==> src/rtl/frame_timing_ctrl.sv <==
// Frame-level sequencer: holds the active timing configuration, gates the horizontal
// generator and counts lines into vertical sync/blank/active flags and frame_start.
module frame_timing_ctrl #(
    parameter int unsigned N = 12
) (
    input  logic         clk,
    input  logic         reset,
    input  logic         start,
    input  logic         stop,
    input  logic         cfg_valid,
    output logic         cfg_ready,
    input  logic [N-1:0] cfg_h_sync,
    input  logic [N-1:0] cfg_h_back,
    input  logic [N-1:0] cfg_h_active,
    input  logic [N-1:0] cfg_h_front,
    input  logic [N-1:0] cfg_v_sync,
    input  logic [N-1:0] cfg_v_back,
    input  logic [N-1:0] cfg_v_active,
    input  logic [N-1:0] cfg_v_front,
    input  logic         line_end,
    output logic         gen_enable,
    output logic [N-1:0] h_sync_width,
    output logic [N-1:0] h_back_porch,
    output logic [N-1:0] h_active_pix,
    output logic [N-1:0] h_front_porch,
    output logic         v_sync,
    output logic         v_blank,
    output logic         v_active,
    output logic         frame_start,
    output logic [N-1:0] line_cnt,
    output logic         busy,
    output logic         cfg_error
);

    typedef struct packed {
        logic [N-1:0] hs, hb, ha, hf;
        logic [N-1:0] vs, vb, va, vf;
    } cfg_t;

    typedef enum logic [1:0] {StIdle, StArm, StRun, StDrain} state_e;

    localparam logic [N+1:0] MaxTotal = {2'b00, {N{1'b1}}};

    state_e       state_q, state_d;
    cfg_t         active_q, shadow_q, cfg_in, cfg_d;
    logic         pending_q, pending_d, cfg_loaded_q;
    logic [N+1:0] h_total, v_total;
    logic [N-1:0] act_v_total, line_d, act_start, act_end;
    logic         hs_ok, hs_bad, cfg_ok, eol, wrap, xfer, fs_d, busy_d;

    assign cfg_ready    = ~pending_q;
    assign cfg_in       = '{cfg_h_sync, cfg_h_back, cfg_h_active, cfg_h_front,
                            cfg_v_sync, cfg_v_back, cfg_v_active, cfg_v_front};
    assign h_sync_width  = active_q.hs;
    assign h_back_porch  = active_q.hb;
    assign h_active_pix  = active_q.ha;
    assign h_front_porch = active_q.hf;

    always_comb begin
        h_total = (N+2)'(cfg_h_sync) + (N+2)'(cfg_h_back) + (N+2)'(cfg_h_active)
                + (N+2)'(cfg_h_front);
        v_total = (N+2)'(cfg_v_sync) + (N+2)'(cfg_v_back) + (N+2)'(cfg_v_active)
                + (N+2)'(cfg_v_front);
        cfg_ok  = (cfg_h_sync != '0) && (cfg_h_active != '0) && (cfg_v_sync != '0)
               && (cfg_v_active != '0) && (h_total <= MaxTotal) && (v_total <= MaxTotal);
        hs_ok   = cfg_valid & cfg_ready & cfg_ok;
        hs_bad  = cfg_valid & cfg_ready & ~cfg_ok;

        // Active config was validated on entry, so its total fits in N bits.
        act_v_total = active_q.vs + active_q.vb + active_q.va + active_q.vf;
        wrap        = (line_cnt == act_v_total - N'(1));
        eol         = line_end & ((state_q == StRun) | (state_q == StDrain));

        state_d = state_q;
        line_d  = line_cnt;
        xfer    = 1'b0;
        fs_d    = 1'b0;
        unique case (state_q)
            StIdle: begin
                xfer = pending_q;
                if (start && cfg_loaded_q) state_d = StArm;
            end
            StArm: begin
                xfer    = pending_q;
                line_d  = '0;
                fs_d    = 1'b1;
                state_d = StRun;
            end
            StRun, StDrain: begin
                if (state_q == StRun && stop) state_d = StDrain;
                if (eol) begin
                    if (wrap) begin
                        line_d = '0;
                        xfer   = pending_q;
                        if (state_q == StRun) fs_d = 1'b1;
                        else                  state_d = StIdle;
                    end else begin
                        line_d = line_cnt + N'(1);
                    end
                end
            end
            default: state_d = StIdle;
        endcase

        cfg_d     = xfer ? shadow_q : active_q;
        pending_d = (pending_q & ~xfer) | hs_ok;
        busy_d    = (state_d != StIdle);
        act_start = cfg_d.vs + cfg_d.vb;
        act_end   = act_start + cfg_d.va;
    end

    always_ff @(posedge clk or negedge reset) begin
        if (!reset) begin
            state_q      <= StIdle;
            active_q     <= '0;
            shadow_q     <= '0;
            pending_q    <= 1'b0;
            cfg_loaded_q <= 1'b0;
            line_cnt     <= '0;
            gen_enable   <= 1'b0;
            frame_start  <= 1'b0;
            busy         <= 1'b0;
            v_sync       <= 1'b0;
            v_active     <= 1'b0;
            v_blank      <= 1'b0;
            cfg_error    <= 1'b0;
        end else begin
            state_q      <= state_d;
            active_q     <= cfg_d;
            if (hs_ok) shadow_q <= cfg_in;
            pending_q    <= pending_d;
            cfg_loaded_q <= cfg_loaded_q | xfer;
            line_cnt     <= line_d;
            gen_enable   <= (state_d == StRun) || (state_d == StDrain);
            frame_start  <= fs_d;
            busy         <= busy_d;
            // Flags track the next line count and config so they align with line_cnt.
            v_sync       <= busy_d && (line_d < cfg_d.vs);
            v_active     <= busy_d && (line_d >= act_start) && (line_d < act_end);
            v_blank      <= busy_d && !((line_d >= act_start) && (line_d < act_end));
            cfg_error    <= hs_bad;
        end
    end

endmodule
==> config.mk <==
export PLATFORM = ihp-sg13g2
export DESIGN_NAME = frame_timing_ctrl
export DESIGN_NICKNAME = d
export VERILOG_FILES = /design/src/rtl/frame_timing_ctrl.sv
export SDC_FILE = /design/constraint.sdc
export NUM_CORES = 1
export LEC_CHECK = 0
export BUFFER_PORTS_ARGS = -buffer_cell sg13g2_buf_2
export CAP_MARGIN = 20
export CORE_MARGIN = 25
export CORE_UTILIZATION = 25
export CTS_BUF_LIST = sg13g2_buf_8
export DETAILED_ROUTE_END_ITERATION = 10
export GPL_TIMING_DRIVEN = 0
export PLACE_DENSITY = 0.4
export SYNTH_ARGS = -nofsm -noshare
export SYNTH_HDL_FRONTEND = slang
export SYNTH_SLANG_ARGS = --single-unit
==> constraint.sdc <==
create_clock -name clk -period 9 [get_ports clk]
set_input_delay 0.9 -clock clk [delete_from_list [all_inputs] [get_ports clk]]
set_output_delay 0.9 -clock clk [all_outputs]
set_load 0.03 [all_outputs]
Yosys cells after proc, flatten, opt, wreduce, memory -nomap -nowiden
Cells that the tools add are included.
- add/subtract/negate cells: 13
- $lt $le $gt $ge: 5
- eq/ne operators: 6
- mux-type cells: 17
- bitwise gates (word level): 11
- reduce and logical (&&, ||, !) cells: 22
- operator list (operator ; count):
    adder 12 bit ; 5
    2-to-1 mux 48 bit ; 1
    nonzero test 12 bit ; 4
    adder 13 x 12 -> 14 bit ; 2
    adder 14 x 12 -> 14 bit ; 2
    <= comparator 14 x 12 -> 1 bit (second input constant) ; 2
    adder 12 x 12 -> 13 bit ; 2
    < comparator 12 bit ; 2
    2-to-1 mux 12 bit ; 2
    one-hot mux 12 bit (2 select lines) ; 1
    adder 12 x 1 -> 12 bit (second input constant) ; 1
    == test 12 bit ; 1
    greater-or-equal comparator 12 bit ; 1
    logical AND 1 bit ; 12
    subtractor 12 x 1 -> 12 bit (second input constant) ; 1
    2-to-1 mux 2 bit ; 5
    == test 2 bit (second input constant) ; 4
    one-hot mux 2 bit (3 select lines) ; 1
    bitwise AND 1 bit ; 5
    2-to-1 mux 1 bit ; 5
    one-hot mux 1 bit (2 select lines) ; 2
    OR reduction 2 bit ; 2
    NOT 1 bit ; 3
    bitwise OR 1 bit ; 3
    other kinds (5) ; 5
- register bits after elaboration: 215
- bits of input ports: 102
- output and inout port bits: 68
- word-level logic and storage cells: 101

Longest topological paths before layout
Gate-level depths: netlist (run 1).
- depth after elaboration: 15
- gate-level depth with buffers: 39
- depth with buffers taken out: 26

Worst setup path after synthesis (run 1)
OpenSTA, ideal clock, no wires.
- kind: reg-to-reg
- start point: register active_q[8] (netlist name)
- end point: register v_blank
- library setup time: 0.118 ns
- arrival: 4.198 ns
- data required time: 8.882 ns
- path slack: 4.684 ns
- stages on the path, launching flop included: 36
- buffers on the path: 10
- clock period less this slack: 4.316 ns
- cell sequence: dfrbpq_1 -> buf_4 -> or3_1 -> buf_2 -> a221oi_1 -> or2_1 -> buf_4 -> or3_1 -> buf_2 -> nand2_2 -> xnor2_1 -> xor2_1 -> nand2_1 -> a221oi_1 -> buf_2 -> and4_1 -> buf_4 -> a21o_2 -> buf_8 -> mux2_1 -> or4_1 -> buf_4 -> a221oi_1 -> o21ai_1 -> a221oi_1 -> buf_1 -> xnor2_1 -> a21oi_1 -> o21ai_1 -> buf_2 -> a21oi_1 -> or4_1 -> nor3_1 -> or3_1 -> nand4_1 -> and3_1
- longest elaborated chain between the ends: 13
- elaborated cells between the ends (all ways): 21
- classes of those cells: add/sub (4); order compare (2); eq/ne (1); mux (10); reduce/logical (4)
- RTL lines (what ; RTL line ; text):
    start: declaration ; 45 ; cfg_t active_q, shadow_q, cfg_in, cfg_d;
    start signal: assignment ; 129 ; active_q <= cfg_d;
    adder 12 bit * ; 70 ; act_v_total = active_q.vs + active_q.vb + active_q.va + active_q.vf;
    subtractor 12 x 1 -> 12 bit * ; 71 ; wrap = (line_cnt == act_v_total - N'(1));
    == test 12 bit * ; 71 ;
    2-to-1 mux 1 bit ; 92 ; if (wrap) begin
    2-to-1 mux 1 bit ; 91 ; if (eol) begin
    one-hot mux 1 bit (2 select lines) ; 78 ; unique case (state_q)
    2-to-1 mux 48 bit ; 105 ; cfg_d = xfer ? shadow_q : active_q;
    adder 12 bit ; 108 ; act_start = cfg_d.vs + cfg_d.vb;
    adder 12 bit ; 109 ; act_end = act_start + cfg_d.va;
    < comparator 12 bit ; 140 ; v_blank <= busy_d && !((line_d >= act_start) && (line_d < act_end));
    logical AND 1 bit ; 140 ;
    zero test 1 bit ; 140 ;
    logical AND 1 bit * ; 140 ;
    end signal: assignment ; 140 ;
    end: declaration ; 27 ; output logic v_blank,
Mark *: on every way between the ends. The rest lies on a longest branch, timed or not.
A chain may end at the register's enable or synchronous reset.

Worst setup path after layout (run 1)
- start point: register active_q[1] (netlist name)
- end point: register active_q (netlist bit h_sync_width[8])
- longest elaborated chain between the ends: 6
- RTL lines (what ; RTL line):
    adder 12 bit ; 70
    subtractor 12 x 1 -> 12 bit ; 71
    == test 12 bit ; 71
    2-to-1 mux 1 bit ; 92
    2-to-1 mux 1 bit ; 91
    one-hot mux 1 bit (2 select lines) ; 78
Every way passes these cells.

==> impl_metrics.env, run 1 <==
export IMPL_layout_core_utilization_pct=27.4
export IMPL_globalRoute_totalOverflow=0
export IMPL_combinational_family_with_the_most_area_after_synthesis="simple AND/OR/NAND/NOR gates"
export IMPL_multi_input_area_mm2=0.0157
export IMPL_synthSimpleGateAreaFrac_pct=17.8
export IMPL_setup_viol=0
export IMPL_layout_cell_area_non_filler_mm2=0.0320
export IMPL_detail_route_iter0_violations=666
export IMPL_drt_antenna_violating_nets=0
export IMPL_first_global_vias=14600
export IMPL_postSynthCellCount=1964
export IMPL_power_density_mw_per_mm2=88.5
export IMPL_global_route_usage_sum_pct=6.78
export IMPL_setup_ws_ns=2.38
export IMPL_dp_hpwl_um=68500
export IMPL_clkLatencyLatePin_ns=0.31
export IMPL_synth_cells_most_frequent="buf_1, dfrbpq_1, mux2_1"
export IMPL_rsz0062_at_grt="no"
export IMPL_netlist_area_mm2=0.0295
export IMPL_fanout_violations=0
export IMPL_fp_dieH_um=393
export IMPL_clock_path_buffers=3
export IMPL_nets=2284
export IMPL_final_cell_count_no_fill=2193
export IMPL_tap_cells=0
export IMPL_grt_pass1_wl_um=116000
export IMPL_skew_final_ns=0.0142
export IMPL_cts_htree_levels=3
export IMPL_antenna_diode_count=0
export IMPL_min_delay_path_class="reg2reg"
export IMPL_max_vdd_ir_drop_mv=1.04
export IMPL_start_util_pct=25.3
export IMPL_synth_nets=2066
export IMPL_ioPinCount=170
export IMPL_synth_compound_area_share_pct=14.0
export IMPL_yosys_area_top_type_share_pct=35.6
export IMPL_post_drt_wl_per_cell_um=37.1
export IMPL_worst_path_most_repeated_cell="buf_1"
export IMPL_post_synth_xor_area_fraction_pct=8.92
export IMPL_crit_required_ns=9.18
export IMPL_final_period_utilization_pct=73.6
export IMPL_die_area_mm2=0.155
export IMPL_post_synth_num_cell_types=41
export IMPL_post_layout_total_power_mw=2.83
export IMPL_synth_warning_count=1
export IMPL_metal4WireLength_um=1670
export IMPL_width_of_the_die_um=393
export IMPL_area_delta_synth_final_pct=8.60
export IMPL_maxCapViolCount=0
export IMPL_cts_hold_buf=0
export IMPL_drive_above_1_share_pct=11.6
export IMPL_post_synth_top_area_cell="dfrbpq_1"
export IMPL_start_kind="flip-flop"
export IMPL_outcome="finished, final reports clean"
export IMPL_max_slew_worst_pin_slew_ns=0.403
export IMPL_ff_latch_area_mm2=0.0105
export IMPL_grt_max_degree=9
export IMPL_drt_first_pass_iters=5
export IMPL_total_cts_buffers=38
export IMPL_antenna_found_initial=5
export IMPL_slew_violations=0
export IMPL_tritoncts_num_sinks=214
export IMPL_dr_wl_metal3_um=38000
export IMPL_finalHoldViolations=0
export IMPL_ys_seq_elements=214
export IMPL_core_area_mm2=0.117
export IMPL_timing_slew_headroom_pct=83.9
export IMPL_gp_congestion=0.536
export IMPL_worstSetupEndpointType="flip-flop"
export IMPL_synth_area_mux_share_pct=12.6
export IMPL_postRouteWirelength_um=81300
export IMPL_pre_cts_ws_ns=2.19
export IMPL_post_route_drc_count=0
export IMPL_cts_root_buffer="buf_8"
export IMPL_p_leak_nw=5440
export IMPL_max_clock_freq_mhz=151
export IMPL_area_post_placement_mm2=0.0309
export IMPL_synthTopCellsByArea="dfrbpq_1, mux2_1, xnor2_1"
export IMPL_synth_most_common_cell="buf_1"
export IMPL_tritoncts="done"
export IMPL_via_count=14000
export IMPL_worst_ep_arrival_time_ns=6.80
export IMPL_timing_final_crit_period_ns=6.62
export IMPL_placementRows=90
export IMPL_worstSetupPathType="reg2reg"
export IMPL_post_cts_resized_instances=0
export IMPL_postCtsSetupRepairBufs=0
export IMPL_crit_slowest_cell="buf_1"
export IMPL_io_buffer_count=97
export IMPL_fillCellCount=7970
export IMPL_max_stage_delay_ns=0.35
export IMPL_clkSlewWorstSetupHoldPaths_ns=0.03
export IMPL_tns_ns=0
export IMPL_finalHoldWorstSlack_ns=0.289
export IMPL_post_place_cells=2142
export IMPL_path_max_fanout=8
export IMPL_part_of_the_yosys_area_used_for_sequential_elements_pct=35.6
export IMPL_via_per_inst=6.38
export IMPL_postSynth_topFlopCell="dfrbpq_1"
export IMPL_syn_area_per_cell_um2=15.0
export IMPL_wl_metal2_um=41500
placed cells by master, fill, tap and decap left out, types with 6 or more instances in the layout:
cell type  instances
buf_1            316
dfrbpq_1         214
mux2_1           201
nor2_1           148
xnor2_1          140
buf_2            137
o21ai_1          136
nand2_1          126
a21oi_1          108
inv_1             68
a21o_1            59
buf_8             55
nand3_1           49
nor3_1            49
a221oi_1          46
and2_1            42
xor2_1            41
a22oi_1           33
or2_1             27
nand2b_1          26
nor4_1            23
buf_4             22
nand4_1           21
or3_1             18
nor2b_1           14
and4_1            12
and3_1            11
a21oi_2            8
inv_2              6
layout make-up:
class / count / share of cell area (%)
inverter: 66 / 1.13
buffer: 314 / 9.06
clock inverter: 8 / 0.159
timing repair buffer: 178 / 4.59
multi-input combinational: 1370 / 49.1
clock buffer: 43 / 3.17
sequential: 214 / 32.8
where the power goes:
group / switching [mW] / total [mW] / internal [mW]
Clock: 0.286 / 0.647 / 0.356
Sequential: 0.0748 / 1.66 / 1.59
Combinational: 0.288 / 0.522 / 0.234
flip-flops by register name (all words and copies together) (netlist names), 12 cells and up:
name and cells:
active_q 48, h_active_pix 12, h_back_porch 12, h_front_porch 12, h_sync_width 12, line_cnt 12
shadow_q 96
path summary, 6_finish.rpt:
path	from	end	slack, ns	cells after the start
max	active_q[1]$_DFFE_PN0P_	h_sync_width[8]$_DFFE_PN0P_	2.38	33
min	cfg_loaded_q$_DFF_PN0_	cfg_loaded_q$_DFF_PN0_	0.29	1
max in group asynchronous	reset	shadow_q[64]$_DFFE_PN0P_	6.62	7
min reg2reg	cfg_loaded_q$_DFF_PN0_	cfg_loaded_q$_DFF_PN0_	0.29	1
min in group asynchronous	reset	v_sync$_DFF_PN0_	1.03	2
max reg2reg	active_q[1]$_DFFE_PN0P_	h_sync_width[8]$_DFFE_PN0P_	2.38	33
routing by layer:
layer / global-route usage [%] / up-vias / share of wire (%)
Metal4: 0.0867 / 10 / 2.1
Metal3: 11.6 / 257 / 47
Metal2: 15.8 / 6496 / 51
Metal5: 0 / - / 0.097
Metal1: - / 7220 / -
logic make-up after synthesis:
group	after synthesis
AOI/OAI and AO/OA	392
buffers and inverters	380
and+or+nand+nor	593
DFF	214
xor gates and xnor gates	181
muxes	204
critical path: cells and delay by family (launching register included):
kind,cells,cell delay [ns]
buffers and inverters,21,4.00
AOI/OAI and AO/OA,5,0.88
xor gates and xnor gates,2,0.45
DFF,1,0.17
and+or+nand+nor,4,0.72
muxes,1,0.23
No activity file was read; power rests on OpenSTA's default activity.
==> run 2: changes to the inputs <==
Settings changed: ABC_AREA set to 1, PLACE_DENSITY 0.4 to 0.41.
Clock period 9 ns to 6.1 ns, I/O delays scaled along.
==> impl_metrics.env, run 2 <==
export IMPL_combinational_family_with_the_most_area_after_synthesis="simple AND/OR/NAND/NOR gates"
export IMPL_layout_cell_area_non_filler_mm2=0.0268
export IMPL_post_synth_xor_area_fraction_pct=9.63
export IMPL_largest_register_ffs=96
export IMPL_path_max_fanout=8
export IMPL_min_delay_path_class="reg2reg"
export IMPL_slew_violations=0
export IMPL_start_util_pct=25.2
export IMPL_skew_final_ns=0.0228
export IMPL_netlist_area_mm2=0.0238
export IMPL_tritoncts="done"
export IMPL_gp_congestion=0.553
export IMPL_antenna_diode_count=0
export IMPL_share_of_power_burned_in_combinational_logic_pct=14.5
export IMPL_area_delta_synth_final_pct=12.5
export IMPL_synth_compound_area_share_pct=9.23
export IMPL_detail_route_iter0_violations=431
export IMPL_max_slew_worst_pin_slew_ns=0.420
export IMPL_grt_max_degree=9
export IMPL_crit_required_ns=6.26
export IMPL_area_post_placement_mm2=0.0259
export IMPL_die_area_mm2=0.129
export IMPL_worstSetupPathType="reg2reg"
export IMPL_min_path_cells=1
export IMPL_layout_cells_most_common_list="nand2_1, dfrbpq_1, buf_2, inv_1, buf_1"
export IMPL_yosys_area_top_type_share_pct=44.0
export IMPL_p_leak_nw=4330
export IMPL_tritoncts_num_sinks=214
export IMPL_drt_first_pass_iters=4
export IMPL_metal4WireLength_um=721
export IMPL_setup_viol=0
export IMPL_fanout_violations=0
export IMPL_postRouteWirelength_um=64800
export IMPL_post_drt_wl_per_cell_um=33.8
export IMPL_fp_dieH_um=359
export IMPL_timing_critical_path_buf_inv=12
export IMPL_io_buffer_count=169
export IMPL_synthSimpleGateAreaFrac_pct=23.2
export IMPL_cts_htree_levels=2
export IMPL_max_clock_freq_mhz=182
export IMPL_width_of_the_die_um=359
export IMPL_final_common_cell="nand2_1"
export IMPL_part_of_the_yosys_area_used_for_sequential_elements_pct=44.0
export IMPL_postSynthCellCount=1632
export IMPL_tns_ns=0
export IMPL_power_density_mw_per_mm2=138
export IMPL_worstSetupEndpointType="flip-flop"
export IMPL_synth_cells_most_frequent="nand2_1, dfrbpq_1, inv_1"
export IMPL_global_route_usage_sum_pct=6.53
export IMPL_cts_root_buffer="buf_8"
export IMPL_grt_pass1_wl_um=91800
export IMPL_maxCapViolCount=0
export IMPL_ys_seq_elements=214
export IMPL_postSynth_topFlopCell="dfrbpq_1"
export IMPL_clkLatencyLatePin_ns=0.29
export IMPL_synth_warning_count=1
export IMPL_timing_final_crit_period_ns=5.50
export IMPL_worst_path_stages=50
export IMPL_total_cts_buffers=32
export IMPL_p_sw_share_pct=21.4
export IMPL_sequentialPowerShare_pct=64.3
export IMPL_drive_above_1_share_pct=14.4
export IMPL_max_stage_delay_ns=0.26
export IMPL_ioPinCount=170
export IMPL_internal_power_mw=2.91
export IMPL_first_global_vias=11900
export IMPL_antenna_found_initial=0
export IMPL_nets=2021
export IMPL_syn_area_per_cell_um2=14.6
export IMPL_synth_most_common_cell="nand2_1"
export IMPL_tap_cells=0
export IMPL_worst_path_most_repeated_cell="nand2_1"
export IMPL_critPathTopFamily="simple AND/OR/NAND/NOR gates"
export IMPL_drt_antenna_violating_nets=0
export IMPL_wl_metal2_um=28100
export IMPL_via_count=10900
export IMPL_hold_start="cfg_loaded_q$_DFF_PN0_"
export IMPL_dp_hpwl_um=54600
export IMPL_globalRoute_totalOverflow=0
export IMPL_post_route_drc_count=0
export IMPL_synth_area_mux_share_pct=6.78
export IMPL_via_per_inst=5.70
export IMPL_final_period_utilization_pct=90.1
export IMPL_max_vdd_ir_drop_mv=2.07
export IMPL_start_kind="flip-flop"
export IMPL_crit_slowest_cell="nand3_1"
export IMPL_outcome="finished, final reports clean"
export IMPL_post_synth_num_cell_types=33
export IMPL_timing_slew_headroom_pct=83.3
export IMPL_total_switching_power_mw=0.794
export IMPL_worst_ep_arrival_time_ns=5.65
export IMPL_finalHoldViolations=0
export IMPL_crit_path_start="active_q[13]$_DFF_PN0_"
export IMPL_ff2ff_path_depth=50
export IMPL_core_area_mm2=0.0944
export IMPL_synth_nets=1734
export IMPL_largest_register="shadow_q"
export IMPL_clkSlewWorstSetupHoldPaths_ns=0.04
export IMPL_pwr_share_clk_pct=21.1
export IMPL_placementRows=81
export IMPL_post_synth_top_area_cell="dfrbpq_1"
export IMPL_startpoint_of_the_worst_slack_reg_to_reg_timing_path="active_q[13]$_DFF_PN0_"
export IMPL_synthTopCellsByArea="dfrbpq_1, nand2_1, xnor2_1"
export IMPL_biggest_regs="shadow_q: 96 flops, active_q: 48 flops"
export IMPL_dr_wl_metal3_um=36000
export IMPL_clock_path_buffers=3
[run 2: cell types whose count changed in the layout (fill, tap and decap cells not counted), sizes merged, moves of 46 or more]
cell / before / now
mux2: 204 / 89
buf: 535 / 375
nand2: 131 / 343
a21o: 61 / 11
nor3: 52 / 6
nor2: 153 / 92
inv: 74 / 184
[run 2: what timing repair did]
item,in CTS,in global routing
gates resized for setup,7,7
pin swaps,0,12
setup buffers,0,11
hold buffers,0,0
endpoints found under the setup margin,31,53
[run 2: stage by stage]
stage | setup WS, ns | util (%) | power, mW | instances | hold slack, ns
after global placement | 0.929 | 26.9 | 2.94 | 1801 | 0.277
final | 0.602 | 28.4 | 3.71 | 1919 | 0.287
after CTS | 0.00574 | 28.3 | 3.73 | 1908 | 0.288
after global routing | -0.00142 | 28.4 | 3.87 | 1919 | 0.303
after floorplan | 2.19 | - | 2.74 | 1632 | 0.263
after detailed placement | -0.598 | 27.4 | 2.95 | 1874 | 0.278
[run 2: power groups by stage]
stage | Combinational (mW) | Clock, mW | Sequential, mW
final | 0.538 | 0.783 | 2.38
after global routing | 0.611 | 0.850 | 2.41
after CTS | 0.545 | 0.798 | 2.39
after detailed placement | 0.541 | 0 | 2.41
after global placement | 0.524 | 0 | 2.42
after floorplan | 0.349 | 0 | 2.39
[run 2: cell type report]
cell class / count / area (um^2)
timing repair buffer: 253 / 2170
inverter: 183 / 1000
multi-input combinational: 1146 / 11600
clock buffer: 33 / 778
sequential: 214 / 10500
fill: 6504 / 67600
buffer: 89 / 713
clock inverter: 1 / 7.26
[run 2: worst register-to-register path, delay by kind of cell (launching register included)]
kind / cells / stage delay [ns]
buffers and inverters: 12 / 1.33
xor gates and xnor gates: 2 / 0.31
and+or+nand+nor: 32 / 2.99
AOI/OAI and AO/OA: 4 / 0.56
DFF: 1 / 0.21
[run 2: kinds of logic after synthesis]
| family | count (synthesis) |
|---|---|
| compound gates | 229 |
| flops | 214 |
| simple gates | 670 |
| buf+inv | 272 |
| xor+xnor | 158 |
| mux | 89 |
[run 2: worst paths after layout]
kind,endpoint,slack (ns)
min in group asynchronous,active_q[26]$_DFF_PN0_,1.01
hold reg to reg,cfg_loaded_q$_DFF_PN0_,0.29
setup reg to reg,v_active$_DFF_PN0_,0.60
max in group asynchronous,h_front_porch[3]$_DFFE_PN0P_,4.39
hold / removal,cfg_loaded_q$_DFF_PN0_,0.29
setup / recovery,v_active$_DFF_PN0_,0.60
[run 2: metal layers]
layer	vias up	global-route usage [%]	share of wire, %
Metal5	-	0	0
Metal4	0	0	1.1
Metal3	81	13.2	56
Metal2	4902	12.8	43
Metal1	5955	-	-
==> run 3: changes to the inputs <==
Settings changed: CORE_UTILIZATION 25 to 55, PLACE_DENSITY 0.41 to 0.77.
==> impl_metrics.env, run 3 (synthesis gave the netlist of run 2 again) <==
export IMPL_outcome="finished, final reports clean"
export IMPL_ff_latch_area_mm2=0.0105
export IMPL_largest_register="shadow_q"
export IMPL_final_common_cell="nand2_1"
export IMPL_worst_ep_arrival_time_ns=5.66
export IMPL_pre_cts_ws_ns=-0.0380
export IMPL_io_buffer_count=169
export IMPL_tns_ns=0
export IMPL_detail_route_iter0_violations=798
export IMPL_nets=2012
export IMPL_timing_final_crit_period_ns=5.53
export IMPL_crit_required_ns=6.24
export IMPL_via_count=11400
export IMPL_p_leak_nw=1130
export IMPL_path_max_fanout=8
export IMPL_worstSetupEndpointType="flip-flop"
export IMPL_largest_register_ffs=96
export IMPL_min_delay_path_class="reg2reg"
export IMPL_post_drt_wl_per_cell_um=27.2
export IMPL_post_place_cells=1876
export IMPL_wl_metal2_um=27800
export IMPL_finalHoldViolations=0
export IMPL_start_kind="flip-flop"
export IMPL_reg2reg_slack_ns=0.57
export IMPL_multi_input_area_mm2=0.0116
export IMPL_max_stage_delay_ns=0.26
export IMPL_drt_antenna_violating_nets=0
export IMPL_fillCellCount=2207
export IMPL_biggest_regs="shadow_q: 96 flops, active_q: 48 flops"
export IMPL_setup_viol=0
export IMPL_cts_root_buffer="buf_8"
export IMPL_via_per_inst=5.96
export IMPL_die_area_mm2=0.0666
export IMPL_crit_slowest_cell="buf_1"
export IMPL_setup_ws_ns=0.573
export IMPL_grt_pass1_wl_um=78900
export IMPL_ioPinCount=170
export IMPL_fp_dieH_um=258
export IMPL_first_global_vias=11500
export IMPL_grtUsagemetal3_pct=15.3
export IMPL_postRouteWirelength_um=51900
export IMPL_grt_max_degree=9
export IMPL_tritoncts="done"
export IMPL_metal4WireLength_um=2660
export IMPL_final_cell_count_no_fill=1911
export IMPL_cts_htree_levels=2
export IMPL_fanout_violations=0
export IMPL_max_clock_freq_mhz=181
export IMPL_global_route_peak_usage_layer="Metal2"
export IMPL_maxCapViolCount=0
export IMPL_placementRows=54
export IMPL_width_of_the_die_um=258
export IMPL_clkSlewWorstSetupHoldPaths_ns=0.03
export IMPL_drive_above_1_share_pct=14.1
export IMPL_post_route_drc_count=0
export IMPL_max_slew_worst_pin_slew_ns=0.357
export IMPL_core_area_mm2=0.0423
export IMPL_rsz0062_at_grt="no"
export IMPL_metal4_usage_pct=0.591
export IMPL_tap_cells=0
export IMPL_area_post_placement_mm2=0.0259
export IMPL_start_util_pct=56.3
export IMPL_worst_path_most_repeated_cell="nand2_2"
export IMPL_grtUsagemetal2_pct=26.8
export IMPL_total_cts_buffers=32
export IMPL_dr_wl_metal3_um=21500
export IMPL_drt_first_pass_iters=4
export IMPL_skew_final_ns=0.00830
export IMPL_slew_violations=0
export IMPL_worstSetupPathType="reg2reg"
export IMPL_layout_cell_area_non_filler_mm2=0.0267
export IMPL_globalRoute_totalOverflow=0
export IMPL_cts_hold_buf=0
export IMPL_antenna_diode_count=0
export IMPL_global_route_usage_sum_pct=10.3
export IMPL_clkLatencyLatePin_ns=0.27
export IMPL_final_period_utilization_pct=90.6
export IMPL_layout_cells_most_common_list="nand2_1, dfrbpq_1, inv_1, buf_2, buf_1"
export IMPL_dp_hpwl_um=43600
export IMPL_clock_path_buffers=3
export IMPL_max_vdd_ir_drop_mv=2.40
export IMPL_tritoncts_num_sinks=214
export IMPL_area_delta_synth_final_pct=12.1
export IMPL_power_density_mw_per_mm2=137
export IMPL_gp_congestion=0.559
export IMPL_antenna_found_initial=0
export IMPL_timing_slew_headroom_pct=85.8
==> run 3: changes by cell type in the layout (fill, tap and decap cells not counted), sizes merged <==
cell	change
inv	+1
buf	-9
==> run 3: metal layers <==
metal	share of wire (%)	vias to the layer above
Metal1	-	5943
Metal2	54	5131
Metal4	5.1	0
Metal5	0	-
Metal3	41	308
==> run 3: repair_timing <==
| action | CTS | global route |
|---|---|---|
| pin swaps | 0 | 0 |
| setup endpoints to repair | 10 | 45 |
| gates resized for setup | 1 | 7 |
| setup buffers | 0 | 0 |
==> run 3: metrics by stage <==
step	util [%]	hold WS [ns]	total power, mW
2_1_floorplan	-	0.263	2.74
3_3_place_gp	59.9	0.275	2.90
3_5_place_dp	61.2	0.280	2.92
4_1_cts	63.1	0.289	3.66
5_1_grt	63.1	0.299	3.79
6_report	63.1	0.287	3.66
==> run 3: final timing paths <==
check / startpoint / to / cells after the start
worst max-delay path: active_q[0]$_DFFE_PN0P_ / active_q[10]$_DFFE_PN0P_ / 47
worst min-delay path: shadow_q[71]$_DFFE_PN0P_ / shadow_q[71]$_DFFE_PN0P_ / 2
worst max register to register: active_q[0]$_DFFE_PN0P_ / active_q[10]$_DFFE_PN0P_ / 47
worst min register to register: shadow_q[71]$_DFFE_PN0P_ / shadow_q[71]$_DFFE_PN0P_ / 2
max in group asynchronous: reset / shadow_q[14]$_DFFE_PN0P_ / 5
min in group asynchronous: reset / shadow_q[5]$_DFFE_PN0P_ / 2
==> run 3: layout make-up <==
cell class	count	share of cell area, %
flip-flops and latches	214	39.3
repair buffers	244	7.83
inverters	183	3.75
plain buffers	89	2.67
clock inverters	2	0.0408
clock buffers	33	2.92
multi-input cells	1146	43.5
==> run 3: critical path, delay by kind of cell (launching register included) <==
family	cells	cell delay, ns
DFF	1	0.24
and+or+nand+nor	24	1.84
xor gates and xnor gates	1	0.19
buffers and inverters	19	2.83
AOI/OAI and AO/OA	3	0.32
==> run 3: power breakdown <==
group | total [mW] | internal (mW) | switching (mW)
clock network | 0.750 | 0.400 | 0.349
logic | 0.524 | 0.230 | 0.294
registers | 2.39 | 2.28 | 0.108
